File: src/rtl/muldiv_sequencer_pkg.sv
// Shared definitions for the multi-cycle multiply/divide unit: opcode codes
// and the sequencer state encoding.
package muldiv_sequencer_pkg;

  localparam logic [5:0] FUNCT_ADD = 6'h20;
  localparam logic [5:0] FUNCT_MUL = 6'h18;
  localparam logic [5:0] FUNCT_DIV = 6'h1A;

  typedef enum logic [1:0] {
    IDLE = 2'd0,
    RUN  = 2'd1,
    DONE = 2'd2
  } state_e;

  function automatic logic is_supported(input logic [5:0] funct);
    return (funct == FUNCT_MUL) || (funct == FUNCT_DIV);
  endfunction

endpackage

File: src/rtl/muldiv_sequencer_datapath.sv
// Shared shift/add datapath: one bit of shift-add multiply or restoring
// divide per step, with a single WIDTH+1-bit adder/subtractor.
module muldiv_datapath #(
  parameter int WIDTH = 32
) (
  input  logic             clk,
  input  logic             rst,
  input  logic             load,
  input  logic             step,
  input  logic             is_div,
  input  logic [WIDTH-1:0] a_in,
  input  logic [WIDTH-1:0] b_in,
  output logic [WIDTH-1:0] hi,
  output logic [WIDTH-1:0] lo
);

  logic [WIDTH-1:0] rem_q, rem_d;
  logic [WIDTH-1:0] lo_q, lo_d;
  logic [WIDTH-1:0] opnd_q, opnd_d;
  logic [WIDTH:0]   shifted;
  logic [WIDTH:0]   add_x;
  logic [WIDTH:0]   add_y;
  logic [WIDTH+1:0] sum;
  logic             q_bit;

  // For DIV the carry out of x + ~d + 1 is set exactly when x >= d.
  always_comb begin
    shifted = {rem_q, lo_q[WIDTH-1]};
    if (is_div) begin
      add_x = shifted;
      add_y = ~{1'b0, opnd_q};
    end else begin
      add_x = {1'b0, rem_q};
      add_y = {1'b0, opnd_q & {WIDTH{lo_q[0]}}};
    end
    sum   = {1'b0, add_x} + {1'b0, add_y} + {{(WIDTH+1){1'b0}}, is_div};
    q_bit = sum[WIDTH+1];

    rem_d  = rem_q;
    lo_d   = lo_q;
    opnd_d = opnd_q;
    if (load) begin
      rem_d  = '0;
      lo_d   = is_div ? a_in : b_in;
      opnd_d = is_div ? b_in : a_in;
    end else if (step) begin
      if (is_div) begin
        rem_d = q_bit ? sum[WIDTH-1:0] : shifted[WIDTH-1:0];
        lo_d  = {lo_q[WIDTH-2:0], q_bit};
      end else begin
        rem_d = sum[WIDTH:1];
        lo_d  = {sum[0], lo_q[WIDTH-1:1]};
      end
    end
  end

  always_ff @(posedge clk) begin
    if (rst) begin
      rem_q  <= '0;
      lo_q   <= '0;
      opnd_q <= '0;
    end else begin
      rem_q  <= rem_d;
      lo_q   <= lo_d;
      opnd_q <= opnd_d;
    end
  end

  assign hi = rem_q;
  assign lo = lo_q;

endmodule

File: src/rtl/muldiv_sequencer.sv
// Multi-cycle unsigned MUL/DIV sequencer: request/response handshakes,
// iteration counter and FSM around the shared datapath.
module muldiv_sequencer
  import muldiv_sequencer_pkg::*;
#(
  parameter int WIDTH = 32
) (
  input  logic             clk,
  input  logic             rst,
  input  logic             req_valid,
  output logic             req_ready,
  input  logic [5:0]       funct,
  input  logic [WIDTH-1:0] busA,
  input  logic [WIDTH-1:0] busB,
  output logic             resp_valid,
  input  logic             resp_ready,
  output logic [WIDTH-1:0] result_lo,
  output logic [WIDTH-1:0] result_hi,
  output logic             busy
);

  localparam int CNT_W = $clog2(WIDTH) + 1;
  localparam logic [CNT_W-1:0] LAST = CNT_W'(WIDTH - 1);

  state_e           state_q, state_d;
  logic [CNT_W-1:0] count_q, count_d;
  logic             is_div_q, is_div_d;
  logic             accept;
  logic             dp_load;
  logic             dp_step;
  logic             dp_is_div;
  logic [WIDTH-1:0] dp_a;
  logic [WIDTH-1:0] dp_b;

  assign req_ready  = !rst && ((state_q == IDLE) || ((state_q == DONE) && resp_ready));
  assign accept     = req_valid && req_ready;
  assign resp_valid = (state_q == DONE);
  assign busy       = (state_q == RUN);

  always_comb begin
    state_d   = state_q;
    count_d   = count_q;
    is_div_d  = is_div_q;
    dp_load   = 1'b0;
    dp_step   = 1'b0;
    dp_is_div = is_div_q;
    dp_a      = busA;
    dp_b      = busB;

    case (state_q)
      RUN: begin
        dp_step = 1'b1;
        count_d = count_q + 1'b1;
        if (count_q == LAST) state_d = DONE;
      end
      DONE: begin
        if (resp_ready) state_d = IDLE;
      end
      default: ;
    endcase

    // Unsupported codes load zero operands so both results read back as 0.
    if (accept) begin
      dp_load   = 1'b1;
      count_d   = '0;
      is_div_d  = (funct == FUNCT_DIV);
      dp_is_div = (funct == FUNCT_DIV);
      if (is_supported(funct)) begin
        state_d = RUN;
      end else begin
        state_d = DONE;
        dp_a    = '0;
        dp_b    = '0;
      end
    end
  end

  always_ff @(posedge clk) begin
    if (rst) begin
      state_q  <= IDLE;
      count_q  <= '0;
      is_div_q <= 1'b0;
    end else begin
      state_q  <= state_d;
      count_q  <= count_d;
      is_div_q <= is_div_d;
    end
  end

  muldiv_datapath #(.WIDTH(WIDTH)) u_datapath (
    .clk    (clk),
    .rst    (rst),
    .load   (dp_load),
    .step   (dp_step),
    .is_div (dp_is_div),
    .a_in   (dp_a),
    .b_in   (dp_b),
    .hi     (result_hi),
    .lo     (result_lo)
  );

endmodule
File: config.mk
export PLATFORM = ihp-sg13g2
export DESIGN_NAME = muldiv_sequencer
export DESIGN_NICKNAME = d
export VERILOG_FILES = /design/src/rtl/muldiv_sequencer_pkg.sv /design/src/rtl/muldiv_sequencer_datapath.sv /design/src/rtl/muldiv_sequencer.sv
export SDC_FILE = /design/constraint.sdc
export NUM_CORES = 1
export LEC_CHECK = 0
export BUFFER_PORTS_ARGS = -buffer_cell sg13g2_buf_2
export CAP_MARGIN = 30
export CORE_ASPECT_RATIO = 1.75
export CORE_MARGIN = 17
export CORE_UTILIZATION = 65
export DETAILED_ROUTE_END_ITERATION = 8
export PLACE_DENSITY = 0.95
export REMOVE_ABC_BUFFERS = 1
export SYNTH_ARGS = -nofsm -noshare
export SYNTH_HDL_FRONTEND = slang
export SYNTH_SLANG_ARGS = --single-unit
File: constraint.sdc
create_clock -name clk -period 8.4 [get_ports clk]
set_input_delay 0.84 -clock clk [delete_from_list [all_inputs] [get_ports clk]]
set_output_delay 0.84 -clock clk [all_outputs]
set_load 0.01 [all_outputs]
==> Word level (Yosys, flattened, before mapping) <==
Cells that the tools add are included.
{ "op_classes": {"bitwise": 2, "div": 0, "magnitude_cmp": 0, "n_mux": 21, "add_sub_neg": 3, "shifts": 0, "n_mul": 0, "reduce_logical": 12, "eq_ne": 7} }
{ "op_table": {"columns": ["cell", "n"], "rows": [
  ["32-bit two-way mux", 11],
  ["33-bit two-way mux", 2],
  ["33-bit by 33-bit adder with 34-bit output", 1],
  ["34-bit by 1-bit adder with 34-bit output", 1],
  ["32-bit inverter with 33-bit output", 1],
  ["32-bit bitwise AND", 1],
  ["6-bit by 5-bit equality test with 1-bit output (second input constant)", 3],
  ["2-bit two-way mux", 4],
  ["6-bit by 1-bit adder with 6-bit output (second input constant)", 1],
  ["3-bit by 1-bit inequality test with 1-bit output (second input constant)", 2],
  ["2-bit case mux with 2 select lines", 1],
  ["2-bit OR reduction", 2],
  ["1-bit logical AND", 3],
  ["1-bit two-way mux", 3],
  ["3-bit AND reduction", 1],
  ["3-bit nonzero test", 1],
  ["2-bit by 1-bit equality test with 1-bit output (second input constant)", 1],
  ["2-bit equality test (second input constant)", 1],
  ["2-bit zero test", 1],
  ["1-bit logical OR", 2],
  ["2-bit nonzero test", 1],
  ["1-bit zero test", 1]
]} }
{ "word_totals": {"ramBits": 0, "in_bits": 74, "rom_bits": 0, "register_bits": 105, "n_memories": 0, "elab_cells": 51, "latch_bits": 0, "output_inout_bits": 67} }

==> Longest topological paths before layout <==
Gate-level depths: netlist (run 1).
{ "depth": {"word_depth": 12, "ltp_mapped": 23} }

==> Modules after synthesis <==
From an unflattened synthesis (run 1), not the netlist that was laid out.
{ "unflattened": {"cells_unflattened": 1581, "area_unflattened_um2": 19752.0} }
{ "by_module_without_submodules": {"columns": ["mod", "cells_each", "seq_area_each_um2", "area_each_um2", "instances"], "rows": [
  ["muldiv_datapath", 1452, 4702.9, 18086.5, 1],
  ["muldiv_sequencer", 129, 440.9, 1665.5, 1]
]} }

==> Worst setup path before layout (run 1) <==
No wires, ideal clock.
{ "synth_path": {"kind": "input to register", "from": "input rst", "to": "register u_datapath.rem_q[16] (netlist: u_datapath.hi[16])", "slack_ps": 5186, "n_path_buf": 9, "required_ps": 8262, "arrival_time_ps": 3076, "path_stages": 22, "path_cell_list": "buf_4 > nor2_2 > buf_8 > nand3_1 > buf_4 > buf_16 > mux2_2 > buf_16 > buf_8 > mux2_1 > o21ai_1 > buf_2 > a21o_1 > nand4_1 > nor4_2 > o21ai_1 > buf_8 > a22oi_1 > or2_1 > buf_4 > mux2_1 > a221oi_1"} }
{ "synth_between": {"elab_chain_cells": 9, "elab_cells_between_ends": 12, "classes_between": "add/sub (2); mux (6); reduce/logical (4)"} }
{ "synth_lines": {"columns": ["element", "line_no", "text"], "rows": [
  ["from (decl)", "muldiv_sequencer.sv:9", "input logic rst,"],
  ["1-bit zero test", "muldiv_sequencer.sv:35", "assign req_ready = !rst && ((state_q == IDLE) || ((state_q == DONE) && resp_ready));"],
  ["1-bit logical AND", "muldiv_sequencer.sv:35", null],
  ["1-bit logical AND", "muldiv_sequencer.sv:36", "assign accept = req_valid && req_ready;"],
  ["1-bit two-way mux", null, null],
  ["33-bit two-way mux", "muldiv_sequencer_datapath.sv:29", "if (is_div) begin"],
  ["33-bit by 33-bit adder with 34-bit output", "muldiv_sequencer_datapath.sv:36", "sum = {1'b0, add_x} + {1'b0, add_y} + {{(WIDTH+1){1'b0}}, is_div};"],
  ["34-bit by 1-bit adder with 34-bit output", "muldiv_sequencer_datapath.sv:36", null],
  ["32-bit two-way mux", "muldiv_sequencer_datapath.sv:48", "rem_d = q_bit ? sum[WIDTH-1:0] : shifted[WIDTH-1:0];"],
  ["32-bit two-way mux", "muldiv_sequencer_datapath.sv:47", "if (is_div) begin"],
  ["to (signal assigned)", "muldiv_sequencer_datapath.sv:63", "rem_q <= rem_d;"],
  ["to (decl)", "muldiv_sequencer_datapath.sv:17", "logic [WIDTH-1:0] rem_q, rem_d;"]
]} }
Several ways; a longest one is shown, not always the timed one.
A chain may end at the register's enable or synchronous reset.

==> Worst setup path in the final report (run 1) <==
{ "layout_path": {"from": "input funct[4]", "to": "register u_datapath.rem_q[1] (netlist: u_datapath.hi[1])"} }
{ "layout_between": {"elab_chain_cells": 7, "elab_cells_between_ends": 8, "classes_between": "add/sub (2); eq/ne (1); mux (5)"} }
{ "layout_lines": {"columns": ["element", "line_no", "text"], "rows": [
  ["from (decl)", "muldiv_sequencer.sv:12", "input logic [5:0] funct,"],
  ["6-bit by 5-bit equality test with 1-bit output (*)", "muldiv_sequencer.sv:67", "dp_is_div = (funct == FUNCT_DIV);"],
  ["1-bit two-way mux (*)", null, null],
  ["33-bit two-way mux", "muldiv_sequencer_datapath.sv:29", null],
  ["33-bit by 33-bit adder with 34-bit output", "muldiv_sequencer_datapath.sv:36", null],
  ["34-bit by 1-bit adder with 34-bit output", "muldiv_sequencer_datapath.sv:36", null],
  ["32-bit two-way mux", "muldiv_sequencer_datapath.sv:48", null],
  ["32-bit two-way mux (*)", "muldiv_sequencer_datapath.sv:47", null]
]} }
Every way passes the cells marked *; elsewhere a longest branch is shown, timed or not.

==> impl_metrics.sql, run 1 <==
INSERT INTO impl_metrics (metric_group, metric, value, unit) VALUES
('outcome', 'run_status', 'complete, but fails checks', ''),
('outcome', 'failed_checks', 'max-fanout violations', ''),
('power', 'power.leakage', '649.1', 'nW'),
('clock_tree', 'clock-root-buffer', 'sg13g2_buf_8', ''),
('floorplanning', 'coreArea', '30770', 'um^2'),
('finish', 'layout.cells.non_filler', '1873', ''),
('yosys', 'synth_top_area_frac', '0.2525', ''),
('power', 'cellPowerDensity', '56.82', 'nW/um^2'),
('yosys', 'yosysSeqAreaShare', '0.2525', ''),
('placed_design', 'placement.setup.worst_slack', '3.927', 'ns'),
('placed_design', 'port_buffers', '140', ''),
('global_routing', 'grt_max_degree', '17', ''),
('setup_path', 'worstPathMaxFanout', '8', ''),
('yosys', 'yosys.cell_types.count', '36', ''),
('placed_design', 'globalplace.congestion', '0.5577', ''),
('drt', 'drc', '0', ''),
('clock_tree', 'clkSinkCount', '105', ''),
('setup_path', 'regToRegSetupSlack', '4.57', 'ns'),
('finish', 'final_nets', '1942', ''),
('global_routing', 'antenna_found_initial', '0', ''),
('timing', 'drv_fanout', '1', ''),
('drt', 'first_pass_iters', '5', ''),
('drt', 'vias', '13590', ''),
('clock_tree', 'clkLatencyLatePin', '0.31', 'ns'),
('clock_tree', 'tritoncts', 'done', ''),
('timing', 'post-route-min-period', '4.321', 'ns'),
('clock_tree', 'post_cts_resized', '0', ''),
('global_routing', 'grt_pass1_wl', '82.87', 'mm'),
('timing', 'relSlewSlack', '0.8007', ''),
('power', 'seq_power_share', '0.549', ''),
('drt', 'drt_first_iter_violations', '1533', ''),
('setup_path', 'rr_startpoint', 'state_q[0]$_SDFFE_PP0P_', ''),
('timing', 'final_max_slew_viol_count', '0', ''),
('floorplanning', 'die_x', '167.8', 'um'),
('timing', 'finalClockSkew', '0.007992', 'ns'),
('min_path', 'worstHoldEndpoint', 'u_datapath.hi[2]$_SDFFE_PP0P_', ''),
('timing', 'clock.fmax', '231.4', 'MHz'),
('yosys', 'synth_area_per_cell', '12.35', 'um^2'),
('placed_design', 'post-dp-hpwl', '41.57', 'mm'),
('clock_tree', 'holdBufCountCts', '0', ''),
('drt', 'routed_wirelength', '53.53', 'mm'),
('floorplanning', 'die_h', '268.2', 'um'),
('setup_path', 'required_arrival_time_at_the_worst_endpoint', '8.56', 'ns'),
('timing', 'setup_total_negative_slack', '0', 'ns'),
('timing', 'holdWs', '0.3325', 'ns'),
('floorplanning', 'initial_utilization', '0.6621', ''),
('yosys', 'cell_count_after_synthesis', '1650', ''),
('finish', 'fin_area', '22480', 'um^2'),
('clock_tree', 'cts_setup_buffers', '0', ''),
('power', 'internal_dissipation', '0.001033', 'W'),
('timing', 'finalCritPeriodShare', '0.5144', ''),
('floorplanning', 'num_tap_cells', '0', ''),
('finish', 'antenna_cells_inserted', '0', ''),
('yosys', 'yosys_warnings', '1', ''),
('yosys', 'postSynthRegisterBits', '105', ''),
('power', 'power.share.combinational', '0.103', ''),
('placed_design', 'place.detailed.instances', '1849', ''),
('finish', 'most_used_cells_in_the_layout_excluding_fill_and_tap_cells', '175 x sg13g2_nand2_1, 171 x sg13g2_buf_1, 167 x sg13g2_nor2_1', ''),
('min_path', 'whs_path_depth', '2', ''),
('global_routing', 'grt.total_usage', '0.1572', ''),
('timing', 'report.final.hold_viol_count', '0', ''),
('setup_path', 'worstSetupStartpointType', 'input port', ''),
('power', 'switchingPower', '0.0002437', 'W'),
('setup_path', 'rr_endpoint', 'u_datapath.hi[1]$_SDFFE_PP0P_', ''),
('setup_path', 'data_arrival_time_at_the_worst_slack_endpoint', '4.48', 'ns'),
('power', 'power_switching_share', '0.1907', ''),
('clock_tree', 'clock_tree.htree_level_count', '4', ''),
('min_path', 'worstHoldPathType', 'register to register', ''),
('finish', 'mostFrequentLayoutCell', 'sg13g2_nand2_1', ''),
('run', 'cap_violations', '0', ''),
('drt', 'final_antenna_net_count', '0', '');
## worst max-delay path by stage
stage | endpoint | slack (ns) | cells past startpoint | start
6_report | u_datapath.hi[1]$_SDFFE_PP0P_ | 4.08 | 20 | funct[4]
5_1_grt | u_datapath.hi[1]$_SDFFE_PP0P_ | 3.85 | 20 | funct[4]
4_1_cts | u_datapath.hi[1]$_SDFFE_PP0P_ | 4.20 | 20 | funct[4]
3_5_place_dp | u_datapath.hi[1]$_SDFFE_PP0P_ | 3.93 | 20 | funct[4]
3_3_place_gp | u_datapath.hi[7]$_SDFFE_PP0P_ | 4.13 | 20 | funct[4]
2_1_floorplan | u_datapath.hi[12]$_SDFFE_PP0P_ | 2.36 | 13 | resp_ready
## stage by stage
| stage | power, W | util |
|---|---|---|
| 4_1_cts | 0.001276 | 0.7307 |
| 5_1_grt | 0.001312 | 0.7307 |
| 3_3_place_gp | 0.0008277 | 0.7052 |
| 6_report | 0.001278 | 0.7307 |
| 3_5_place_dp | 0.0008327 | 0.7052 |
| 2_1_floorplan | 0.0007744 | - |
## power groups by stage
stage                     Sequential, W  Clock (W)  Combinational [W]
final                          0.000701   0.000445           0.000131
after global routing           0.000702   0.000469           0.000142
after CTS                      0.000701   0.000448           0.000127
after detailed placement       0.000707          0           0.000125
after global placement         0.000707          0           0.000121
after floorplan                0.000708          0          0.0000660
## Yosys cell counts (28+ instances only)
master and n:
sg13g2_a21o_1 35, sg13g2_a21oi_1 100, sg13g2_a221oi_1 49, sg13g2_a22oi_1 103, sg13g2_and2_1 41, sg13g2_buf_1 165, sg13g2_buf_2 28, sg13g2_dfrbpq_1 105
sg13g2_inv_1 95, sg13g2_mux2_1 127, sg13g2_nand2_1 175, sg13g2_nand3_1 80, sg13g2_nand4_1 28, sg13g2_nor2_1 167, sg13g2_nor3_1 64, sg13g2_o21ai_1 129
## critical path, cell delays in order
cell and delay (ns):
sg13g2_buf_2 0.05, sg13g2_nor2b_1 0.20, sg13g2_nand4_1 0.41, sg13g2_mux2_2 0.25
sg13g2_buf_1 0.18, sg13g2_buf_1 0.17, sg13g2_buf_1 0.16, sg13g2_buf_1 0.16
sg13g2_buf_1 0.16, sg13g2_buf_1 0.16, sg13g2_nor2_1 0.14, sg13g2_a22oi_1 0.17
sg13g2_a21o_1 0.19, sg13g2_and4_1 0.11, sg13g2_o21ai_1 0.19, sg13g2_a21oi_1 0.29
sg13g2_buf_1 0.26, sg13g2_mux2_1 0.19, sg13g2_nand2_1 0.06, sg13g2_a221oi_1 0.14
## area by class of cell
cell class                      instances  area [um^2]  share of cell area
Multi-Input combinational cell       1233        12760              0.5676
Clock buffer                           17        749.3             0.03333
Tie cell                              105        762.0             0.03389
Inverter                               95        517.1             0.02300
Sequential cell                       105         5144              0.2288
Clock inverter                          7        38.10            0.001695
Timing Repair Buffer                  311         2511              0.1117
## registers in the layout, summed over array words and instances, names as in the netlist
register	count
count_q	6
state_q	2
is_div_q	1
u_datapath.opnd_q	32
u_datapath.hi	32
u_datapath.lo	32
## metal layers
layer   wire length, um  part of all wire  up-vias  global-route usage
Metal1                -                 -     6159                   -
Metal2            25310              0.47     6140              0.4304
Metal3            20090              0.38     1269              0.2003
Metal4             8011              0.15       23             0.02841
Metal5              118            0.0022        -                   0
## cells by family after synthesis
| kind of cell | Yosys count | synth area share |
|---|---|---|
| simple gates | 654 | 0.2737 |
| compound gates | 419 | 0.2157 |
| buf+inv | 311 | 0.1207 |
| mux | 128 | 0.1141 |
| flops | 105 | 0.2525 |
| xor+xnor | 32 | 0.02280 |
| other cells | 1 | 0.0003563 |
No activity file was read; power rests on OpenSTA's default activity.
==> run 2: changes to the inputs <==
Settings changed: CORE_UTILIZATION 65 to 62.
Clock period 8.4 ns to 4.2 ns, I/O delays scaled along.
==> run 2 against run 1 <==
  * The flow still finishes with violations (max-fanout violations)
  * Sequential share of layout area shrank 0.068 points
  * Cell count grew 0.43%
  * Utilization shrank 2.5 points
  * Cell area grew 0.30%
  * Combinational power grew 100%
  * Global-route usage shrank 0.78 points
  * First-iteration DRC count shrank 10%
  * Clock power grew 100%
  * Non-clock buffer count grew 8
  * Sequential cell count is the same
  * Sequential power grew 100%
  * Critical path depth shrank 3
==> impl_metrics.sql, run 2 (synthesis results as in run 1) <==
INSERT INTO impl_metrics (metric_group, metric, value, unit) VALUES
('placed_design', 'post-dp-hpwl', '41.27', 'mm'),
('drt', 'drc', '0', ''),
('finish', 'area_delta_synth_final', '10.70', '%'),
('setup_path', 'critical-path-top-cell-by-count', 'sg13g2_o21ai_1', ''),
('setup_path', 'data_arrival_time_at_the_worst_slack_endpoint', '3.55', 'ns'),
('timing', 'clock.fmax', '297.5', 'MHz'),
('timing', 'relSlewSlack', '0.8182', ''),
('finish', 'multi_input_area', '12760', 'um^2'),
('run', 'cap_violations', '0', ''),
('clock_tree', 'cts_setup_buffers', '0', ''),
('clock_tree', 'cts_bufs_inserted', '17', ''),
('finish', 'layout.cells.non_filler', '1881', ''),
('power', 'ir_worst_vdd', '0.002043', 'V'),
('global_routing', 'use_metal2', '0.3900', ''),
('floorplanning', 'die_x', '171.0', 'um'),
('timing', 'report.final.hold_viol_count', '0', ''),
('clock_tree', 'cts-root-to-sink-buffers', '2', ''),
('floorplanning', 'die_area', '46830', 'um^2'),
('clock_tree', 'clkSinkCount', '105', ''),
('floorplanning', 'ioPinCount', '141', ''),
('timing', 'transition_at_the_pin_with_the_smallest_max_transition_slack', '0.4558', 'ns'),
('global_routing', 'grt.metal4_usage', '0.04068', ''),
('clock_tree', 'clkLatencyLatePin', '0.31', 'ns'),
('timing', 'final_max_slew_viol_count', '0', ''),
('finish', 'layout-drive-gt1-share', '0.08985', ''),
('global_routing', 'busiest_layer', 'Metal2', ''),
('setup_path', 'cp.buffers_inverters', '4', ''),
('clock_tree', 'clk_pin_slew_worst_paths', '0.03', 'ns'),
('setup_path', 'required_arrival_time_at_the_worst_endpoint', '4.38', 'ns'),
('setup_path', 'slowest_delay', '0.39', 'ns'),
('timing', 'finalCritPeriodShare', '0.8004', ''),
('drt', 'drt_first_iter_violations', '1374', ''),
('drt', 'via_per_inst', '7.158', ''),
('drt', 'first_pass_iters', '5', ''),
('clock_tree', 'clock-root-buffer', 'sg13g2_buf_8', ''),
('timing', 'grt_setup_unrepaired', 'no', ''),
('timing', 'finalSetupViolations', '0', ''),
('floorplanning', 'initial_utilization', '0.6377', ''),
('setup_path', 'worstPathMaxFanout', '8', ''),
('finish', 'antenna_cells_inserted', '0', ''),
('power', 'power.leakage', '727.1', 'nW'),
('setup_path', 'critical_path.top_delay_family', 'compound AO/OA/AOI/OAI gates', ''),
('timing', 'post-route-min-period', '3.362', 'ns'),
('outcome', 'run_status', 'complete, but fails checks', ''),
('timing', 'holdWs', '0.3190', 'ns'),
('placed_design', 'place.detailed.instances', '1857', ''),
('finish', 'fillCellCount', '1475', ''),
('setup_path', 'critical_path.slowest_cell', 'sg13g2_a221oi_1', ''),
('setup_path', 'crit_type', 'input port to register', ''),
('drt', 'routed_wirelength', '53.24', 'mm'),
('outcome', 'failed_checks', 'max-fanout violations', ''),
('global_routing', 'grt_max_degree', '17', ''),
('setup_path', 'regToRegSetupSlack', '0.88', 'ns'),
('floorplanning', 'floorplan.rows', '62', ''),
('floorplanning', 'coreArea', '31950', 'um^2'),
('drt', 'final_antenna_net_count', '0', ''),
('drt', 'vias', '13470', ''),
('clock_tree', 'clock_tree.htree_level_count', '4', ''),
('floorplanning', 'num_tap_cells', '0', ''),
('global_routing', 'grt.total_usage', '0.1495', ''),
('finish', 'sequential_cell_area', '5144', 'um^2'),
('global_routing', 'global_route.overflow_total', '0', ''),
('finish', 'mostFrequentLayoutCell', 'sg13g2_nand2_1', ''),
('clock_tree', 'post_cts_resized', '0', ''),
('timing', 'drv_fanout', '1', ''),
('floorplanning', 'die_h', '273.8', 'um'),
('setup_path', 'worstSetupStartpointType', 'input port', ''),
('global_routing', 'groute.layer.metal3.usage', '0.1895', ''),
('clock_tree', 'holdBufCountCts', '0', ''),
('drt', 'route.detailed.wl_per_inst', '28.30', 'um'),
('global_routing', 'first_global_vias', '12110', ''),
('clock_tree', 'tritoncts', 'done', ''),
('placed_design', 'globalplace.congestion', '0.5577', ''),
('placed_design', 'port_buffers', '140', ''),
('setup_path', 'timing.critical_path.cells', 'buf_2 -> nor2b_1 -> nand4_1 -> buf_1 -> mux2_2 -> buf_1 -> nand3_1 -> o21ai_1 -> a221oi_1 -> nand4_1 -> nor2_1 -> o21ai_1 -> a21oi_1 -> buf_2 -> mux2_1 -> o21ai_1 -> nand2_1', ''),
('timing', 'layout_setup_ws', '0.8381', 'ns'),
('timing', 'finalClockSkew', '0.009541', 'ns'),
('min_path', 'worstHoldPathType', 'input port to register', ''),
('power', 'cellPowerDensity', '113.5', 'nW/um^2'),
('finish', 'most_used_cells_in_the_layout_excluding_fill_and_tap_cells', '175 x sg13g2_nand2_1, 174 x sg13g2_buf_1, 167 x sg13g2_nor2_1', ''),
('global_routing', 'antenna_found_initial', '0', ''),
('setup_path', 'timing.critical_path.to_type', 'register', ''),
('finish', 'final_nets', '1950', ''),
('global_routing', 'grt_pass1_wl', '81.86', 'mm'),
('placed_design', 'placement.setup.worst_slack', '0.6222', 'ns');
## run 2: cell count changes in the layout (fill, tap and decap cells not counted), sizes merged
cell  before  now
buf      328  336
## run 2: metrics by stage
step             util  setup TNS [ns]  instance area (um^2)  total power, W
2_1_floorplan       -          -39.03                 19190        0.001549
3_3_place_gp   0.6812               0                 21760        0.001656
3_5_place_dp   0.6812               0                 21760        0.001667
4_1_cts        0.7059               0                 22550        0.002558
5_1_grt        0.7059               0                 22550        0.002624
6_report       0.7059               0                 22550        0.002560
## run 2: layer usage
layer,up-vias,routed length (um)
Metal5,-,245
Metal4,46,9481
Metal3,1368,19350
Metal2,5878,24160
Metal1,6173,-
## run 2: area by class of cell
| type | count | share of cell area |
|---|---|---|
| inverters | 95 | 0.02293 |
| repair buffers | 319 | 0.1143 |
| clock inverters | 7 | 0.001690 |
| flip-flops and latches | 105 | 0.2281 |
| clock buffers | 17 | 0.03323 |
| tie cells | 105 | 0.03379 |
| multi-input cells | 1233 | 0.5659 |
## run 2: power breakdown
part           switching, W  total, W  internal, W
registers         0.0000191   0.00140      0.00138
clock network      0.000320  0.000897     0.000576
logic              0.000153  0.000262     0.000108
total              0.000493   0.00256      0.00207
## run 2: path summary, 6_finish.rpt
path | cells past startpoint | start | endpoint
max | 17 | funct[4] | u_datapath.hi[7]$_SDFFE_PP0P_
min | 2 | rst | u_datapath.lo[22]$_SDFFE_PP0P_
max reg2reg | 16 | u_datapath.lo[0]$_SDFFE_PP0P_ | u_datapath.hi[14]$_SDFFE_PP0P_
min reg2reg | 2 | u_datapath.opnd_q[3]$_SDFFE_PP0P_ | u_datapath.opnd_q[3]$_SDFFE_PP0P_
==> run 3: changes to the inputs <==
Settings changed: CORE_UTILIZATION 62 to 56, PLACE_DENSITY 0.95 to 0.91.
Clock period 4.2 ns to 2.7 ns, I/O delays scaled along.
==> run 3 against run 2 <==
  * Combinational power increased by 65%
  * Clock skew down 0.0056 ns
  * The run still ends with max-fanout violations unresolved
  * Die area up 8.9%
==> impl_metrics.sql, run 3 (synthesis results as in run 1) <==
INSERT INTO impl_metrics (metric_group, metric, value, unit) VALUES
('finish', 'area_delta_synth_final', '17.62', '%'),
('floorplanning', 'num_tap_cells', '0', ''),
('setup_path', 'required_arrival_time_at_the_worst_endpoint', '2.87', 'ns'),
('setup_path', 'data_arrival_time_at_the_worst_slack_endpoint', '2.81', 'ns'),
('clock_tree', 'clock_tree.htree_level_count', '4', ''),
('outcome', 'run_status', 'complete, but fails checks', ''),
('timing', 'finalCritPeriodShare', '0.9805', ''),
('min_path', 'whs_path_depth', '4', ''),
('floorplanning', 'die_h', '286.3', 'um'),
('floorplanning', 'die_area', '51020', 'um^2'),
('floorplanning', 'die_x', '178.2', 'um'),
('clock_tree', 'clock-root-buffer', 'sg13g2_buf_8', ''),
('timing', 'post-route-min-period', '2.647', 'ns'),
('setup_path', 'crit_path_start', 'state_q[1]$_SDFFE_PP0P_', ''),
('setup_path', 'critical_path.slowest_cell', 'sg13g2_nor4_1', ''),
('timing', 'clock.fmax', '377.7', 'MHz'),
('clock_tree', 'clk_pin_slew_worst_paths', '0.03', 'ns'),
('finish', 'antenna_cells_inserted', '0', ''),
('finish', 'mostFrequentLayoutCell', 'sg13g2_buf_1', ''),
('power', 'cellPowerDensity', '167.1', 'nW/um^2'),
('min_path', 'worstHoldPathType', 'input port to register', ''),
('drt', 'final_antenna_net_count', '0', ''),
('setup_path', 'worstPathMaxFanout', '8', ''),
('setup_path', 'rr_endpoint', 'u_datapath.hi[23]$_SDFFE_PP0P_', ''),
('min_path', 'worstHoldEndpoint', 'u_datapath.opnd_q[3]$_SDFFE_PP0P_', ''),
('drt', 'drt_first_iter_violations', '1787', ''),
('finish', 'multi_input_area', '12840', 'um^2'),
('placed_design', 'dpl-instance-area', '22960', 'um^2'),
('setup_path', 'critical_path_cell_count', '17', ''),
('finish', 'final_nets', '2089', ''),
('outcome', 'failed_checks', 'max-fanout violations', ''),
('drt', 'route.detailed.wl_per_inst', '27.20', 'um'),
('finish', 'layout-drive-gt1-share', '0.1178', ''),
('setup_path', 'timing.critical_path.cells', 'nand2b_2 -> nand3_1 -> buf_2 -> mux2_2 -> buf_4 -> buf_2 -> nand2_1 -> a21oi_1 -> a221oi_1 -> nand3_1 -> o21ai_1 -> buf_2 -> nor4_1 -> a21o_2 -> nor2_1 -> a221oi_1 -> a221oi_1', ''),
('finish', 'fillCellCount', '1743', ''),
('global_routing', 'grt_pass1_wl', '83.38', 'mm'),
('clock_tree', 'cts_bufs_inserted', '17', ''),
('setup_path', 'worstRegToRegCells', '17', ''),
('finish', 'sequential_cell_area', '5147', 'um^2'),
('setup_path', 'worstSetupStartpointType', 'register', ''),
('power', 'ir_worst_vdd', '0.01177', 'V'),
('placed_design', 'globalplace.congestion', '0.5443', ''),
('floorplanning', 'ioPinCount', '141', ''),
('floorplanning', 'initial_utilization', '0.5690', ''),
('min_path', 'hold_start', 'busB[3]', ''),
('clock_tree', 'holdBufCountCts', '0', ''),
('timing', 'finalClockSkew', '0.003981', 'ns'),
('timing', 'report.final.hold_viol_count', '0', ''),
('drt', 'routed_wirelength', '54.94', 'mm'),
('timing', 'relSlewSlack', '0.8308', ''),
('global_routing', 'grt.total_usage', '0.1403', ''),
('setup_path', 'critical_path.top_delay_family', 'compound AO/OA/AOI/OAI gates', ''),
('setup_path', 'slowest_delay', '0.26', 'ns'),
('timing', 'finalSetupViolations', '0', ''),
('clock_tree', 'clkLatencyLatePin', '0.30', 'ns'),
('setup_path', 'timing.critical_path.to_type', 'register', ''),
('power', 'p_total', '0.004003', 'W'),
('setup_path', 'cp.buffers_inverters', '4', ''),
('floorplanning', 'floorplan.rows', '66', ''),
('drt', 'vias', '13840', ''),
('drt', 'via_per_inst', '6.850', ''),
('finish', 'most_used_cells_in_the_layout_excluding_fill_and_tap_cells', '263 x sg13g2_buf_1, 177 x sg13g2_buf_2, 173 x sg13g2_nand2_1', ''),
('power', 'power.leakage', '891.4', 'nW'),
('setup_path', 'crit_type', 'register to register', ''),
('clock_tree', 'cts-root-to-sink-buffers', '2', ''),
('run', 'cap_violations', '0', ''),
('floorplanning', 'coreArea', '35810', 'um^2'),
('setup_path', 'regToRegSetupSlack', '0.05', 'ns'),
('global_routing', 'antenna_found_initial', '0', ''),
('global_routing', 'grt_max_degree', '17', ''),
('placed_design', 'port_buffers', '140', ''),
('placed_design', 'post-dp-hpwl', '43.23', 'mm'),
('timing', 'transition_at_the_pin_with_the_smallest_max_transition_slack', '0.4243', 'ns'),
('drt', 'drc', '0', ''),
('global_routing', 'global_route.overflow_total', '0', ''),
('clock_tree', 'tritoncts', 'done', ''),
('clock_tree', 'clkSinkCount', '105', ''),
('timing', 'setup_total_negative_slack', '0', 'ns'),
('setup_path', 'rr_startpoint', 'state_q[1]$_SDFFE_PP0P_', ''),
('timing', 'final_max_slew_viol_count', '0', ''),
('drt', 'first_pass_iters', '6', ''),
('global_routing', 'first_global_vias', '12310', ''),
('timing', 'drv_fanout', '1', ''),
('finish', 'fin_area', '23960', 'um^2');
## run 3: report_power, final
| group | internal (W) | switching, W | total (W) |
|---|---|---|---|
| sequential | 0.00215 | 0.0000283 | 0.00218 |
| combinational | 0.000186 | 0.000245 | 0.000431 |
| clock | 0.000896 | 0.000495 | 0.00139 |
## run 3: per-layer routing
metal	vias up	wire [um]	GRT usage
Metal2	6121	26160	0.3811
Metal5	-	111	0
Metal1	6454	-	-
Metal3	1240	19440	0.1743
Metal4	22	9234	0.03025
## run 3: worst max path at each step
| stage | end | slack, ns |
|---|---|---|
| after global routing | u_datapath.hi[25]$_SDFFE_PP0P_ | -0.04 |
| after detailed placement | u_datapath.hi[25]$_SDFFE_PP0P_ | -0.33 |
| after CTS | u_datapath.hi[25]$_SDFFE_PP0P_ | 0.01 |
| after floorplan | u_datapath.hi[12]$_SDFFE_PP0P_ | -2.77 |
| after global placement | u_datapath.hi[25]$_SDFFE_PP0P_ | -0.09 |
| final | u_datapath.hi[23]$_SDFFE_PP0P_ | 0.05 |
## run 3: final cells by class
type | instances | area share
clock buffer | 17 | 0.03127
multi-input combinational | 1233 | 0.5360
timing repair buffer | 458 | 0.1629
inverter | 95 | 0.02158
tie | 105 | 0.03180
sequential | 105 | 0.2148
clock inverter | 7 | 0.001590
## run 3: what timing repair did
item / 4_1_cts / 5_1_grt
resized for setup: 1 / 34
pin swaps: 2 / 17
setup endpoints to repair: 20 / 33
setup buffers: 1 / 11
## run 3: worst reg2reg max path, delay by kind of cell (launching register included)
family,cells,stage delay (ns)
AO/OA/AOI/OAI,6,0.89
AND/OR/NAND/NOR,6,0.71
buffers and inverters,4,0.52
flip-flops,1,0.19
multiplexers,1,0.19
## run 3: metrics by stage
stage / setup slack, ns / utilization / hold WS, ns / std cells
after floorplan: -2.771 / - / 0.2974 / 1538
after global placement: -0.08654 / 0.6410 / 0.3092 / 1983
after detailed placement: -0.3334 / 0.6412 / 0.3183 / 1984
after CTS: 0.009571 / 0.6634 / 0.2166 / 2009
after global routing: -0.03952 / 0.6692 / 0.2135 / 2020
final: 0.05260 / 0.6692 / 0.2567 / 2020
